This run uses the IHP SG13G2 PDK with a modified .lib file. The gates' delay, capacitance and power values were changed, so the results differ from those of the original IHP SG13G2. The other PDK files (.lef, .gds, wire RC) are unchanged.

==> src/rtl/pes_elevator_req_sched_if.sv <==
// pes_elevator_req_sched_if: call, position and dispatch signals between the scheduler and pes_elevator.
interface pes_elevator_req_sched_if #(parameter int N_FLOORS = 8);
  logic [N_FLOORS-1:0] call_btn, current_floor, request_floor, pending;
  logic complete, req_valid, sweep_up, busy;
  modport master(
    output call_btn, current_floor, complete,
    input  request_floor, req_valid, pending, sweep_up, busy
  );
  modport slave(
    input  call_btn, current_floor, complete,
    output request_floor, req_valid, pending, sweep_up, busy
  );
endinterface

==> src/rtl/pes_elevator_req_sched.sv <==
// pes_elevator_req_sched: latches floor calls and dispatches one-hot targets to pes_elevator using SCAN.
// Optional idle parking to floor 0 is enabled by defining PES_REQ_SCHED_PARK_EN.
module pes_elevator_req_sched #(
  parameter int N_FLOORS    = 8,
  parameter int PARK_CYCLES = 64
) (
  input logic                     clk_i,
  input logic                     rst_ni,
  pes_elevator_req_sched_if.slave bus_io
);
  typedef enum logic [1:0] {IDLE, SELECT, DISPATCH, RETIRE} state_e;
  state_e state_q, state_d;
  logic [N_FLOORS-1:0] target_q, target_d, pending_q, pending_d, retire, sel_tgt;
  logic sweep_q, sweep_d, has_up, has_dn, sel_up, sel_dn, park_q, park_go;
  int cur, up_idx, dn_idx;

  if (PARK_CYCLES < 2) begin : g_park_chk
    $error("PARK_CYCLES must be at least 2");
  end

  // Nearest pending floor above and below the car; the sweep direction picks between them.
  always_comb begin
    cur    = 0;
    up_idx = 0;
    dn_idx = 0;
    has_up = 1'b0;
    has_dn = 1'b0;
    for (int i = 0; i < N_FLOORS; i++) if (bus_io.current_floor[i]) cur = i;
    for (int i = N_FLOORS - 1; i >= 0; i--) if (pending_q[i] && i > cur) begin
      has_up = 1'b1;
      up_idx = i;
    end
    for (int i = 0; i < N_FLOORS; i++) if (pending_q[i] && i < cur) begin
      has_dn = 1'b1;
      dn_idx = i;
    end
    sel_up  = has_up && (sweep_q || !has_dn);
    sel_dn  = has_dn && !sel_up;
    sel_tgt = sel_up ? N_FLOORS'(1) << up_idx : sel_dn ? N_FLOORS'(1) << dn_idx : bus_io.current_floor;
  end

  assign retire    = (state_q == RETIRE && !park_q) ? target_q : '0;
  assign pending_d = (pending_q | bus_io.call_btn) & ~retire;

`ifdef PES_REQ_SCHED_PARK_EN
  logic [15:0] idle_cnt_q, idle_cnt_d;
  logic park_d;
  assign park_go    = state_q == IDLE && pending_d == '0 && idle_cnt_q >= 16'(PARK_CYCLES) && !bus_io.current_floor[0];
  assign idle_cnt_d = (state_q == IDLE && pending_d == '0 && !park_go) ? idle_cnt_q + 16'(idle_cnt_q < 16'(PARK_CYCLES)) : '0;
  assign park_d     = park_go || (park_q && state_q != RETIRE);
  always_ff @(posedge clk_i or negedge rst_ni)
    if (!rst_ni) begin
      idle_cnt_q <= '0;
      park_q     <= 1'b0;
    end else begin
      idle_cnt_q <= idle_cnt_d;
      park_q     <= park_d;
    end
`else
  assign park_go = 1'b0;
  assign park_q  = 1'b0;
`endif

  always_comb begin
    state_d  = state_q;
    target_d = park_go ? N_FLOORS'(1) : target_q;
    sweep_d  = sweep_q;
    unique case (state_q)
      IDLE:     state_d = pending_d != '0 ? SELECT : park_go ? DISPATCH : IDLE;
      SELECT:   if ($onehot(bus_io.current_floor)) begin
        state_d  = DISPATCH;
        target_d = sel_tgt;
        sweep_d  = sel_up ? 1'b1 : sel_dn ? 1'b0 : sweep_q;
      end
      DISPATCH: if (bus_io.complete && bus_io.current_floor == target_q) state_d = RETIRE;
      default:  state_d = pending_d != '0 ? SELECT : IDLE;
    endcase
  end

  always_ff @(posedge clk_i or negedge rst_ni)
    if (!rst_ni) begin
      state_q   <= IDLE;
      target_q  <= '0;
      pending_q <= '0;
      sweep_q   <= 1'b1;
    end else begin
      state_q   <= state_d;
      target_q  <= target_d;
      pending_q <= pending_d;
      sweep_q   <= sweep_d;
    end

  assign bus_io.request_floor = state_q == DISPATCH ? target_q : '0;
  assign bus_io.req_valid     = state_q == DISPATCH;
  assign bus_io.pending       = pending_q;
  assign bus_io.sweep_up      = sweep_q;
  assign bus_io.busy          = state_q != IDLE;
endmodule
==> src/flat_wrapper.sv <==
// flat-port wrapper written by rule: the top's interface ports become plain ports
module pes_elevator_req_sched_flat 
#(
  parameter int N_FLOORS    = 8,
  parameter int PARK_CYCLES = 64
)
  (clk_i, rst_ni, bus_io_call_btn, bus_io_current_floor, bus_io_complete, bus_io_request_floor, bus_io_req_valid, bus_io_pending, bus_io_sweep_up, bus_io_busy);
  pes_elevator_req_sched_if #(.N_FLOORS(N_FLOORS)) bus_io_i ();
  input logic clk_i;
  input logic rst_ni;
  input wire logic [$bits(bus_io_i.call_btn)-1:0] bus_io_call_btn;
  input wire logic [$bits(bus_io_i.current_floor)-1:0] bus_io_current_floor;
  input wire logic [$bits(bus_io_i.complete)-1:0] bus_io_complete;
  output wire logic [$bits(bus_io_i.request_floor)-1:0] bus_io_request_floor;
  output wire logic [$bits(bus_io_i.req_valid)-1:0] bus_io_req_valid;
  output wire logic [$bits(bus_io_i.pending)-1:0] bus_io_pending;
  output wire logic [$bits(bus_io_i.sweep_up)-1:0] bus_io_sweep_up;
  output wire logic [$bits(bus_io_i.busy)-1:0] bus_io_busy;
  assign bus_io_i.call_btn = bus_io_call_btn;
  assign bus_io_i.current_floor = bus_io_current_floor;
  assign bus_io_i.complete = bus_io_complete;
  assign bus_io_request_floor = bus_io_i.request_floor;
  assign bus_io_req_valid = bus_io_i.req_valid;
  assign bus_io_pending = bus_io_i.pending;
  assign bus_io_sweep_up = bus_io_i.sweep_up;
  assign bus_io_busy = bus_io_i.busy;
  pes_elevator_req_sched #(.N_FLOORS(N_FLOORS), .PARK_CYCLES(PARK_CYCLES)) u_core (.clk_i(clk_i), .rst_ni(rst_ni), .bus_io(bus_io_i));
endmodule
==> config.mk <==
export PLATFORM = ihp-sg13g2
export DESIGN_NAME = pes_elevator_req_sched_flat
export DESIGN_NICKNAME = d
export VERILOG_FILES = /design/src/rtl/pes_elevator_req_sched_if.sv /design/src/rtl/pes_elevator_req_sched.sv /design/src/flat_wrapper.sv
export SDC_FILE = /design/constraint.sdc
export NUM_CORES = 1
export LEC_CHECK = 0
export BUFFER_PORTS_ARGS = -buffer_cell sg13g2_buf_2
export CORE_MARGIN = 18
export CORE_UTILIZATION = 50
export CTS_CLUSTER_SIZE = 7
export DETAILED_ROUTE_END_ITERATION = 8
export LIB_FILES = /design/modified/sg13g2_stdcell_typ_1p20V_25C.lib
export PLACE_DENSITY_LB_ADDON = 0.12
export SLEW_MARGIN = 20
export SYNTH_ARGS = -nofsm -noshare
export SYNTH_HDL_FRONTEND = slang
export SYNTH_SLANG_ARGS = --single-unit
==> constraint.sdc <==
create_clock -name clk_i -period 1.5 [get_ports clk_i]
set_clock_uncertainty 0.05 [all_clocks]
set_input_delay 0.075 -clock clk_i [delete_from_list [all_inputs] [get_ports clk_i]]
set_output_delay 0.075 -clock clk_i [all_outputs]
set_load 0.02 [all_outputs]
==> ihp-sg13g2_excerpts/config.mk <==
# Some lines of ihp-sg13g2/config.mk
# A value set with ?= is a default, which the design's own settings replace.
export DONT_USE_CELLS += \
sg13g2_lgcp_1 \
sg13g2_sighold \
sg13g2_slgcp_1 \
sg13g2_dfrbp_2
export IO_PLACER_V ?= Metal2
export IO_PLACER_H ?= Metal3
export CORE_MARGIN ?= 17.5
export PLACE_DENSITY ?= 0.65
export MIN_ROUTING_LAYER    ?= Metal2
export MAX_ROUTING_LAYER    ?= Metal5
==> ihp-sg13g2_excerpts/tech.lef <==
# Some lines of ihp-sg13g2/lef/sg13g2_tech.lef
LAYER Metal1
  TYPE ROUTING ;
  DIRECTION HORIZONTAL ;
  PITCH 0.42 ;
  WIDTH 0.16 ;
END Metal1
LAYER Metal2
  TYPE ROUTING ;
  DIRECTION VERTICAL ;
  PITCH 0.48 ;
  WIDTH 0.20 ;
END Metal2
LAYER Metal3
  TYPE ROUTING ;
  DIRECTION HORIZONTAL ;
  PITCH 0.42 ;
  WIDTH 0.20 ;
END Metal3
LAYER Metal4
  TYPE ROUTING ;
  DIRECTION VERTICAL ;
  PITCH 0.48 ;
  WIDTH 0.20 ;
END Metal4
LAYER Metal5
  TYPE ROUTING ;
  DIRECTION HORIZONTAL ;
  PITCH 0.42 ;
  WIDTH 0.20 ;
END Metal5
# Some lines of ihp-sg13g2/lef/sg13g2_stdcell.lef
SITE CoreSite
  CLASS CORE ;
  SIZE 0.48 BY 3.78 ;
END CoreSite
==> ihp-sg13g2_excerpts/setRC.tcl <==
# Some lines of ihp-sg13g2/setRC.tcl
# kohm/um and pF/um, for estimates until the routed wires are extracted.
set_layer_rc -layer Metal2 -resistance 2.53519E-03 -capacitance 1.69121E-04
set_layer_rc -layer Metal3 -resistance 1.54329E-03 -capacitance 1.82832E-04
set_layer_rc -layer Metal4 -resistance 6.31424E-04 -capacitance 1.66454E-04
set_layer_rc -layer Metal5 -resistance 6.84051E-04 -capacitance 8.57431E-05
set_wire_rc -signal -resistance 2.07259E-03 -capacitance 1.73072E-04
set_wire_rc -clock -resistance 2.48603E-03 -capacitance 1.44812E-04
==> ihp-sg13g2_excerpts/modified/cells.lib <==
/* modified .lib (not the original values) */
/* Excerpt of the modified library that the flow read. It holds, for a selection of cell families,
   the type with the most total area after synthesis. It also covers part of the worst setup path
   after synthesis. Delay tables are given for some arcs of that path, cut to the rows and columns
   near its slews and loads. Where several tables fit an arc's edges, the slowest sets its delay;
   tables that set no delay on this path are left out. The other tables are samples, cut to their
   first index points. Other cells, attributes and tables are omitted. */
/* /design/modified/sg13g2_stdcell_typ_1p20V_25C.lib (modified) */
library (sg13g2_stdcell_typ_1p20V_25C) {
  delay_model : table_lookup;
  capacitive_load_unit (1,pf);
  leakage_power_unit : "1pW";
  time_unit : "1ns";
  voltage_unit : "1V";
  input_threshold_pct_fall : 50;
  input_threshold_pct_rise : 50;
  nom_voltage : 1.2;
  output_threshold_pct_fall : 50;
  output_threshold_pct_rise : 50;
  slew_lower_threshold_pct_fall : 20;
  slew_lower_threshold_pct_rise : 20;
  slew_upper_threshold_pct_fall : 80;
  slew_upper_threshold_pct_rise : 80;
  power_lut_template (POWER_7x7ds1) {
    variable_1 : input_transition_time;
    variable_2 : total_output_net_capacitance;
  }
  lu_table_template (TIMING_DELAY_7x7ds1) {
    variable_1 : input_net_transition;
    variable_2 : total_output_net_capacitance;
  }
  power_lut_template (passive_POWER_7x1ds1) {
    variable_1 : input_transition_time;
  }
  cell (sg13g2_a21oi_1) {
    area : 9.072;
    cell_leakage_power : 59.528;
    pin (Y) {
      direction : "output";
      function : "!((A1*A2)+B1)";
      internal_power () {
        related_pin : "B1";
        rise_power (POWER_7x7ds1) {
          index_1 ("0.0186, 0.0966, 0.174");
          index_2 ("0.001, 0.0234, 0.039");
          values ( \
            "0.00149925, 0.00179838, 0.00177079", \
            "0.00145951, 0.00163201, 0.00166412", \
            "0.00156246, 0.00158083, 0.00162061" \
          );
        }
      }
    }
    pin (A1) {
      direction : "input";
      capacitance : 0.00331531;
      rise_capacitance : 0.00328451;
      fall_capacitance : 0.00334611;
    }
    pin (A2) {
      direction : "input";
      capacitance : 0.00335444;
      rise_capacitance : 0.0034054;
      fall_capacitance : 0.00330348;
    }
    pin (B1) {
      direction : "input";
      capacitance : 0.00316612;
      rise_capacitance : 0.00324368;
      fall_capacitance : 0.00308857;
    }
  }
  cell (sg13g2_a221oi_1) {
    area : 14.5152;
    pin (Y) {
      direction : "output";
      function : "!((A1*A2)+(B1*B2)+C1)";
      timing () {
        related_pin : "A1";
        timing_sense : negative_unate;
        timing_type : combinational;
        when : "(A2 * B1 * !B2 * !C1)";
        cell_rise (TIMING_DELAY_7x7ds1) {
          index_1 ("0.0186, 0.0966");
          index_2 ("0.001, 0.0234");
          values ( \
            "0.074753, 0.215145", \
            "0.0945959, 0.23646" \
          );
        }
      }
      timing () {
        related_pin : "A2";
        timing_sense : negative_unate;
        timing_type : combinational;
        when : "(A1 * B1 * !B2 * !C1)";
        cell_rise (TIMING_DELAY_7x7ds1) {
          index_1 ("0.0186, 0.0966");
          index_2 ("0.001, 0.0234");
          values ( \
            "0.0830347, 0.222795", \
            "0.104222, 0.244862" \
          );
        }
      }
    }
    pin (A1) {
      direction : "input";
      capacitance : 0.00326321;
      rise_capacitance : 0.00323537;
      fall_capacitance : 0.00329104;
    }
    pin (A2) {
      direction : "input";
      capacitance : 0.00330272;
      rise_capacitance : 0.00335584;
      fall_capacitance : 0.00324961;
    }
    pin (B1) {
      direction : "input";
      capacitance : 0.00321698;
      rise_capacitance : 0.00320783;
      fall_capacitance : 0.00322614;
    }
    pin (B2) {
      direction : "input";
      capacitance : 0.00332265;
      rise_capacitance : 0.00339378;
      fall_capacitance : 0.00325153;
    }
    pin (C1) {
      direction : "input";
      capacitance : 0.00314149;
      rise_capacitance : 0.00322671;
      fall_capacitance : 0.00305627;
    }
  }
  cell (sg13g2_and2_1) {
    area : 9.072;
    cell_leakage_power : 118.345;
    pin (X) {
      direction : "output";
      function : "(A*B)";
      timing () {
        related_pin : "A";
        timing_sense : positive_unate;
        timing_type : combinational;
        cell_rise (TIMING_DELAY_7x7ds1) {
          index_1 ("0.0186, 0.0966, 0.174");
          index_2 ("0.001, 0.0234, 0.039");
          values ( \
            "0.0636456, 0.129679, 0.171634", \
            "0.0945477, 0.161515, 0.203397", \
            "0.114827, 0.182587, 0.224686" \
          );
        }
      }
    }
    pin (A) {
      direction : "input";
      capacitance : 0.00200862;
      rise_capacitance : 0.00201005;
      fall_capacitance : 0.00200718;
    }
    pin (B) {
      direction : "input";
      capacitance : 0.00200353;
      rise_capacitance : 0.00204571;
      fall_capacitance : 0.00196136;
    }
  }
  cell (sg13g2_buf_1) {
    area : 7.2576;
    cell_leakage_power : 62.8807;
    pin (X) {
      direction : "output";
      function : "A";
      timing () {
        related_pin : "A";
        timing_sense : positive_unate;
        timing_type : combinational;
        cell_rise (TIMING_DELAY_7x7ds1) {
          index_1 ("0.0186, 0.0966, 0.174");
          index_2 ("0.001, 0.0234, 0.039");
          values ( \
            "0.0437368, 0.101477, 0.139824", \
            "0.0730174, 0.131321, 0.16973", \
            "0.0913334, 0.150286, 0.188622" \
          );
        }
      }
    }
    pin (A) {
      direction : "input";
      capacitance : 0.00226339;
      rise_capacitance : 0.00229273;
      fall_capacitance : 0.00223405;
    }
  }
  cell (sg13g2_dfrbpq_1) {
    area : 48.9888;
    cell_leakage_power : 239.943;
    pin (Q) {
      direction : "output";
      function : "IQ";
      timing () {
        related_pin : "CLK";
        timing_sense : non_unate;
        timing_type : rising_edge;
        cell_fall (TIMING_DELAY_7x7ds1) {
          index_1 ("0.0186, 0.0966, 0.174");
          index_2 ("0.0234, 0.039, 0.0648");
          values ( \
            "0.223756, 0.260792, 0.321919", \
            "0.264133, 0.301315, 0.36241", \
            "0.291154, 0.328296, 0.389372" \
          );
        }
      }
    }
    pin (CLK) {
      direction : "input";
      capacitance : 0.00221574;
      rise_capacitance : 0.00237548;
      fall_capacitance : 0.00202938;
      internal_power () {
        rise_power (passive_POWER_7x1ds1) {
          index_1 ("0.0186, 0.0966");
          values ( \
            "0.00938978, 0.00906142" \
          );
        }
      }
    }
    pin (D) {
      direction : "input";
      capacitance : 0.0011357;
      rise_capacitance : 0.00112762;
      fall_capacitance : 0.00114378;
    }
    pin (RESET_B) {
      direction : "input";
      capacitance : 0.00406933;
      rise_capacitance : 0.00407727;
      fall_capacitance : 0.0040627;
    }
    ff (IQ,IQN) {
      clear : "RESET_B'";
      clocked_on : "CLK";
      next_state : "D";
    }
  }
  cell (sg13g2_inv_1) {
    area : 5.4432;
    cell_leakage_power : 28.9815;
    pin (Y) {
      direction : "output";
      function : "!(A)";
      timing () {
        related_pin : "A";
        timing_sense : negative_unate;
        timing_type : combinational;
        cell_rise (TIMING_DELAY_7x7ds1) {
          index_1 ("0.0186, 0.0966");
          index_2 ("0.001, 0.0234");
          values ( \
            "0.0191252, 0.0789541", \
            "0.0370451, 0.118462" \
          );
        }
      }
    }
    pin (A) {
      direction : "input";
      capacitance : 0.00283878;
      rise_capacitance : 0.00289001;
      fall_capacitance : 0.00278755;
    }
  }
  cell (sg13g2_nand2b_1) {
    area : 9.072;
    pin (Y) {
      direction : "output";
      function : "!(!A_N*B)";
      timing () {
        related_pin : "B";
        timing_sense : negative_unate;
        timing_type : combinational;
        cell_fall (TIMING_DELAY_7x7ds1) {
          index_1 ("0.0186, 0.0966, 0.174");
          index_2 ("0.001, 0.0234");
          values ( \
            "0.0480764, 0.168283", \
            "0.0776848, 0.213317", \
            "0.0957909, 0.252515" \
          );
        }
      }
    }
    pin (A_N) {
      direction : "input";
      capacitance : 0.00197312;
      rise_capacitance : 0.00199945;
      fall_capacitance : 0.00194679;
    }
    pin (B) {
      direction : "input";
      capacitance : 0.00266233;
      rise_capacitance : 0.00276646;
      fall_capacitance : 0.0025582;
    }
  }
  cell (sg13g2_nand3_1) {
    area : 9.072;
    cell_leakage_power : 77.5945;
    pin (Y) {
      direction : "output";
      function : "!(A*B*C)";
      timing () {
        related_pin : "C";
        timing_sense : negative_unate;
        timing_type : combinational;
        cell_rise (TIMING_DELAY_7x7ds1) {
          index_1 ("0.0966, 0.174");
          index_2 ("0.001, 0.0234, 0.039");
          values ( \
            "0.0784271, 0.177282, 0.233737", \
            "0.100685, 0.222501, 0.284488" \
          );
        }
      }
    }
    pin (A) {
      direction : "input";
      capacitance : 0.0025342;
      rise_capacitance : 0.00256585;
      fall_capacitance : 0.00250254;
    }
    pin (B) {
      direction : "input";
      capacitance : 0.00264835;
      rise_capacitance : 0.00274112;
      fall_capacitance : 0.00255558;
    }
    pin (C) {
      direction : "input";
      capacitance : 0.00262167;
      rise_capacitance : 0.00272822;
      fall_capacitance : 0.00251512;
    }
  }
  cell (sg13g2_nand4_1) {
    area : 10.8864;
    pin (Y) {
      direction : "output";
      function : "!(A*B*C*D)";
      timing () {
        related_pin : "B";
        timing_sense : negative_unate;
        timing_type : combinational;
        cell_fall (TIMING_DELAY_7x7ds1) {
          index_1 ("0.0966, 0.174");
          index_2 ("0.001, 0.0234");
          values ( \
            "0.123323, 0.357156", \
            "0.146731, 0.395726" \
          );
        }
      }
    }
    pin (A) {
      direction : "input";
      capacitance : 0.00252651;
      rise_capacitance : 0.00255417;
      fall_capacitance : 0.00249883;
    }
    pin (B) {
      direction : "input";
      capacitance : 0.0026491;
      rise_capacitance : 0.00273414;
      fall_capacitance : 0.00256405;
    }
    pin (C) {
      direction : "input";
      capacitance : 0.00266558;
      rise_capacitance : 0.00276181;
      fall_capacitance : 0.00256935;
    }
    pin (D) {
      direction : "input";
      capacitance : 0.00263942;
      rise_capacitance : 0.00274672;
      fall_capacitance : 0.00253213;
    }
  }
  cell (sg13g2_nor2_1) {
    area : 7.2576;
    cell_leakage_power : 67.168;
    pin (Y) {
      direction : "output";
      function : "!(A+B)";
      timing () {
        related_pin : "A";
        timing_sense : negative_unate;
        timing_type : combinational;
        cell_rise (TIMING_DELAY_7x7ds1) {
          index_1 ("0.0186, 0.0966, 0.174");
          index_2 ("0.001, 0.0234, 0.039");
          values ( \
            "0.0423674, 0.174646, 0.265323", \
            "0.0662667, 0.20608, 0.297062", \
            "0.0792527, 0.233508, 0.32565" \
          );
        }
      }
      internal_power () {
        related_pin : "B";
        rise_power (POWER_7x7ds1) {
          index_1 ("0.0186, 0.0966");
          index_2 ("0.001, 0.0234, 0.039");
          values ( \
            "0.00133116, 0.00158014, 0.00158163", \
            "0.00128145, 0.00142919, 0.00145036" \
          );
        }
      }
    }
    pin (A) {
      direction : "input";
      capacitance : 0.00252376;
      rise_capacitance : 0.00250011;
      fall_capacitance : 0.00254742;
    }
    pin (B) {
      direction : "input";
      capacitance : 0.00242282;
      rise_capacitance : 0.002484;
      fall_capacitance : 0.00236163;
    }
  }
  cell (sg13g2_o21ai_1) {
    area : 9.072;
    cell_leakage_power : 54.4552;
    pin (Y) {
      direction : "output";
      function : "!((A1+A2)*B1)";
      timing () {
        related_pin : "A1";
        timing_sense : negative_unate;
        timing_type : combinational;
        cell_rise (TIMING_DELAY_7x7ds1) {
          index_1 ("0.0186, 0.0966, 0.174");
          index_2 ("0.001, 0.0234");
          values ( \
            "0.0521364, 0.174429", \
            "0.0743717, 0.199705", \
            "0.0888295, 0.221337" \
          );
        }
      }
    }
    pin (A1) {
      direction : "input";
      capacitance : 0.0032704;
      rise_capacitance : 0.00336025;
      fall_capacitance : 0.00318055;
    }
    pin (A2) {
      direction : "input";
      capacitance : 0.00324038;
      rise_capacitance : 0.00342171;
      fall_capacitance : 0.00305905;
    }
    pin (B1) {
      direction : "input";
      capacitance : 0.00311334;
      rise_capacitance : 0.00320063;
      fall_capacitance : 0.00302605;
    }
  }
  cell (sg13g2_or3_1) {
    area : 12.7008;
    cell_leakage_power : 81.6884;
    pin (X) {
      direction : "output";
      function : "(A+B+C)";
      timing () {
        related_pin : "A";
        timing_sense : positive_unate;
        timing_type : combinational;
        cell_rise (TIMING_DELAY_7x7ds1) {
          index_1 ("0.0186, 0.0966");
          index_2 ("0.001, 0.0234");
          values ( \
            "0.0561641, 0.115011", \
            "0.0917345, 0.150925" \
          );
        }
      }
    }
    pin (A) {
      direction : "input";
      capacitance : 0.00210133;
      rise_capacitance : 0.0021099;
      fall_capacitance : 0.00209276;
    }
    pin (B) {
      direction : "input";
      capacitance : 0.00204738;
      rise_capacitance : 0.00207715;
      fall_capacitance : 0.00201761;
    }
    pin (C) {
      direction : "input";
      capacitance : 0.00194649;
      rise_capacitance : 0.00202451;
      fall_capacitance : 0.00186849;
    }
  }
  cell (sg13g2_xnor2_1) {
    area : 14.5152;
    cell_leakage_power : 144.128;
    pin (Y) {
      direction : "output";
      function : "!(A^B)";
      timing () {
        related_pin : "A";
        timing_sense : non_unate;
        timing_type : combinational;
        cell_rise (TIMING_DELAY_7x7ds1) {
          index_1 ("0.0186, 0.0966");
          index_2 ("0.001, 0.0234");
          values ( \
            "0.0625555, 0.214377", \
            "0.0942285, 0.25137" \
          );
        }
      }
    }
    pin (A) {
      direction : "input";
      capacitance : 0.00466609;
      rise_capacitance : 0.00469363;
      fall_capacitance : 0.00463854;
    }
    pin (B) {
      direction : "input";
      capacitance : 0.0042233;
      rise_capacitance : 0.00424098;
      fall_capacitance : 0.00420562;
    }
  }
}
# results with the modified .lib
# The excerpt's cells in the synthesized netlist
[synth_cell_usage] cell_type="dfrbpq_1" n=19 total_area_um2=930.8
[synth_cell_usage] cell_type="a21oi_1" n=22 total_area_um2=199.6
[synth_cell_usage] cell_type="nor2_1" n=24 total_area_um2=174.2
[synth_cell_usage] cell_type="o21ai_1" n=15 total_area_um2=136.1
[synth_cell_usage] cell_type="inv_1" n=20 total_area_um2=108.9
[synth_cell_usage] cell_type="a221oi_1" n=6 total_area_um2=87.1
[synth_cell_usage] cell_type="nand3_1" n=9 total_area_um2=81.6
[synth_cell_usage] cell_type="and2_1" n=8 total_area_um2=72.6
[synth_cell_usage] cell_type="nand2b_1" n=8 total_area_um2=72.6
[synth_cell_usage] cell_type="buf_1" n=8 total_area_um2=58.1
[synth_cell_usage] cell_type="xnor2_1" n=4 total_area_um2=58.1
[synth_cell_usage] cell_type="or3_1" n=4 total_area_um2=50.8
[synth_cell_usage] cell_type="nand4_1" n=2 total_area_um2=21.8
[synth_cell_usage] cell_type="other types (17)" n=58 total_area_um2=643.6
[synth_cell_usage] cell_type="all cells" n=207 total_area_um2=2695.7

# Cell delays on the worst setup path before layout
# No wires, ideal clock.
[synth_launch] path_type="register -> register" launch_clock_arrival_ns=0.0000
[synth_path_arcs] cell_type="dfrbpq_1" arc="CLK to Q" edges="rise to fall" in_slew_ns=0.0000 output_load_pF=0.0337 cell_delay_ns=0.2386 t_out_ns=0.2386
[synth_path_arcs] cell_type="nor2_1" arc="A to Y" edges="fall to rise" in_slew_ns=0.1170 output_load_pF=0.0061 cell_delay_ns=0.1026 t_out_ns=0.3411
[synth_path_arcs] cell_type="nand2b_1" arc="B to Y" edges="rise to fall" in_slew_ns=0.0848 output_load_pF=0.0078 cell_delay_ns=0.1137 t_out_ns=0.4548
[synth_path_arcs] cell_type="a221oi_1" arc="A1 to Y" edges="fall to rise" in_slew_ns=0.0819 output_load_pF=0.0148 cell_delay_ns=0.1780 t_out_ns=0.6328
[synth_path_arcs] cell_type="nand2_2" arc="B to Y" edges="rise to fall" in_slew_ns=0.1775 output_load_pF=0.0066 cell_delay_ns=0.1106 t_out_ns=0.7434
[synth_path_arcs] cell_type="a221oi_1" arc="A2 to Y" edges="fall to rise" in_slew_ns=0.0634 output_load_pF=0.0122 cell_delay_ns=0.1652 t_out_ns=0.9085
[synth_path_arcs] cell_type="nand4_1" arc="B to Y" edges="rise to fall" in_slew_ns=0.1541 output_load_pF=0.0025 cell_delay_ns=0.1573 t_out_ns=1.0658
[synth_path_arcs] cell_type="nand3_1" arc="C to Y" edges="fall to rise" in_slew_ns=0.1046 output_load_pF=0.0011 cell_delay_ns=0.0813 t_out_ns=1.1471
[synth_path_end] arrival_ns=1.1471 t_required_ns=1.3146 setup_slack_ns=0.1675

# results with the modified .lib
==> impl_metrics.toml <==
[cts]
clk_latency_ns = 0.16
hold_buffers = 0
clock_path_buffers = 2
path_clk_slew_ns = 0.03
numCtsBuffers = 5
cts_tree = "done"
ctsHtreeMaxLevel = 2
cts-root-buf = "buf_4"
numClockSinks = 19

[floorplan]
io_pins = 38
rows = 19
coreArea_um2 = 5240
n_tap_cell = 0
die_w_um = 109
die_h_um = 109
dieArea_um2 = 12000
start_util_pct = 51.5

[place]
io_buffers = 37
post_dp_cell_area_um2 = 3060
place.gp.congestion = 0.492
pre_cts_ws_ns = 0.0570
hpwl_um = 5700

[layout]
area_delta_synth_final_pct = 17.1
finalNetCount = 276
seqCellArea_um2 = 931
nFillCells = 317
final_area_um2 = 3160
drive_above_1_share_pct = 19.5
num_antenna_cells = 0
multiInputGateArea_um2 = 1580

[timing]
setup_violations = 0
fanout_violations = 0
fin_crit_sh_pct = 91.3
fin_crit_ns = 1.37
setup_ws_ns = 0.130
final-hold-violation-count = 0
drv_slew = 0
max_freq_mhz = 730
slew_headroom_pct = 89.0
tightestPinTransition_ns = 0.275

[global_routing]
grt_util_all_layers_pct = 8.14
grt_max_degree = 9
antenna_found_initial = 0
gr-total-overflow = 0
grt_pass1_vias = 1661
grt_pass1_wl_um = 11000

[routing]
viasPerCell = 6.79
wl_metal4_um = 509
wl_per_cell_um = 26.6
metal3_length_um = 2960
firstDrtPassIters = 4
dr.first_iter.drc_count = 207
drcViolationCount = 0
ant_nets = 0
finalWirelength_um = 6810
num_vias = 1737
wl_metal2_um = 3340

[hold_path]
hold_path.class = "in -> reg"
worstHoldPathCells = 3

[power_and_ir_drop]
clkPwrFrac_pct = 17.7
leakagePower_nw = 75.6
internal-power_mw = 0.750
p_total_mw = 0.991
p_per_area_nw_per_um2 = 314
combPwrFrac_pct = 15.7
p_sw_share_pct = 24.3
switchingPower_mw = 0.241
peakVddDrop_mv = 3.04
pwr-share-seq_pct = 66.6

[setup_path]
cp.arrival_ns = 1.34
start_kind = "flop"
r2r_cells = 7
crit_path_max_fanout = 6
critPathKind = "reg -> reg"
critPathRequiredTime_ns = 1.47
crit_path_end_kind = "flop"

[yosys]
syn_nets = 226
yosysTopAreaCell = "dfrbpq_1"
ys_top_cells_by_count = "24 x nor2_1, 22 x a21oi_1, 20 x inv_1"
synth_area_um2 = 2700
synth_top_cell_area_share_pct = 34.5
ys_types = 30
syn_area_per_cell_um2 = 13.0
synthTopCellsByArea = "dfrbpq_1 35%, a21oi_1 7.4%, nor2_1 6.5%"
ys_seq_elements = 19
ys.flop_type = "dfrbpq_1"
ys_warn_count = 1
synth.most_common_cell = "nor2_1"
synthCells = 207
ys_seq_area_share_pct = 34.5

[status]
status = "finished clean"

[flow_run]
cap_viol_max_count = 0
## critical path, stage by stage, from the launching register on
cell and delay [ns]:
dfrbpq_1 0.25, nor2_2 0.11, o21ai_1 0.11, a221oi_1 0.17, nand2_2 0.11, a221oi_1 0.18
nand4_1 0.17, nand3_1 0.09
## metal layers
metal | share of wire (%) | GRT usage, %
Metal2 | 49 | 21.2
Metal3 | 43 | 12.2
Metal4 | 7.5 | 0.523
Metal5 | 0 | 0
## repair_timing
item                                    4_1_cts  5_1_grt
endpoints found under the setup margin        0        2
setup buffers                                 0        1
resized for setup                             0        2
## placed cells by master (no fill, tap or decap), types with 2 or more instances in the layout
cell type	n
buf_2	38
nor2_1	23
a21oi_1	22
inv_1	20
dfrbpq_1	19
o21ai_1	15
a22oi_1	14
buf_1	14
nand2_1	9
nand3_1	9
and2_1	8
nor3_1	8
nand2b_1	7
a221oi_1	6
nor4_1	6
buf_4	6
or3_1	4
xnor2_1	4
xor2_1	4
and4_1	3
nor2b_1	3
nand3b_1	2
nand2b_2	2
nand4_1	2
## power groups by stage
stage               Clock (mW)  Sequential, mW  Combinational [mW]
floorplan                    0           0.648              0.0959
global placement             0           0.665               0.149
detailed placement           0           0.665               0.152
CTS                      0.186           0.661               0.153
global route             0.209           0.666               0.174
finish                   0.175           0.660               0.156
## final timing paths
path	from	end	slack (ns)
min	bus_io_call_btn[4]	u_core.bus_io.pending[4]	0.04
max	u_core.bus_io.pending[4]	u_core.target_q[6]	0.13
max reg2reg	u_core.bus_io.pending[4]	u_core.target_q[6]	0.13
min reg2reg	u_core.target_q[2]	u_core.bus_io.pending[2]	0.27
min in group asynchronous	rst_ni	u_core.target_q[3]	0.06
max in group asynchronous	rst_ni	u_core.bus_io.pending[7]	0.99
## logic make-up (layout without fill, tap and decap cells)
group,after synthesis,after routing,share of synthesized area (%)
buf+inv,29,78,7.07
simple gates,92,92,31.8
compound gates,59,59,22.3
flops,19,19,34.5
xor+xnor,8,8,4.31
## cell type report
| type | count | share of cell area, % |
|---|---|---|
| multi-input cells | 159 | 50.2 |
| clock buffers | 6 | 2.53 |
| inverters | 20 | 3.45 |
| repair buffers | 52 | 14.4 |
| flip-flops and latches | 19 | 29.5 |
## registers in the layout, indices dropped and copies added (netlist names)
| register | cells |
|---|---|
| u_core.bus_io.pending | 8 |
| u_core.bus_io.sweep_up | 1 |
| u_core.state_q | 2 |
| u_core.target_q | 8 |
## stage by stage
step | cells | hold slack, ns | TNS [ns] | utilization [%]
final | 256 | 0.0367 | 0 | 60.2
after global routing | 256 | 0.0221 | -0.0101 | 60.2
after detailed placement | 249 | 0.196 | 0 | 58.4
after global placement | 249 | 0.196 | 0 | 58.4
after CTS | 255 | 0.0251 | 0 | 59.9
after floorplan | 207 | 0.129 | 0 | -
Power figures use the tool's default switching activity.
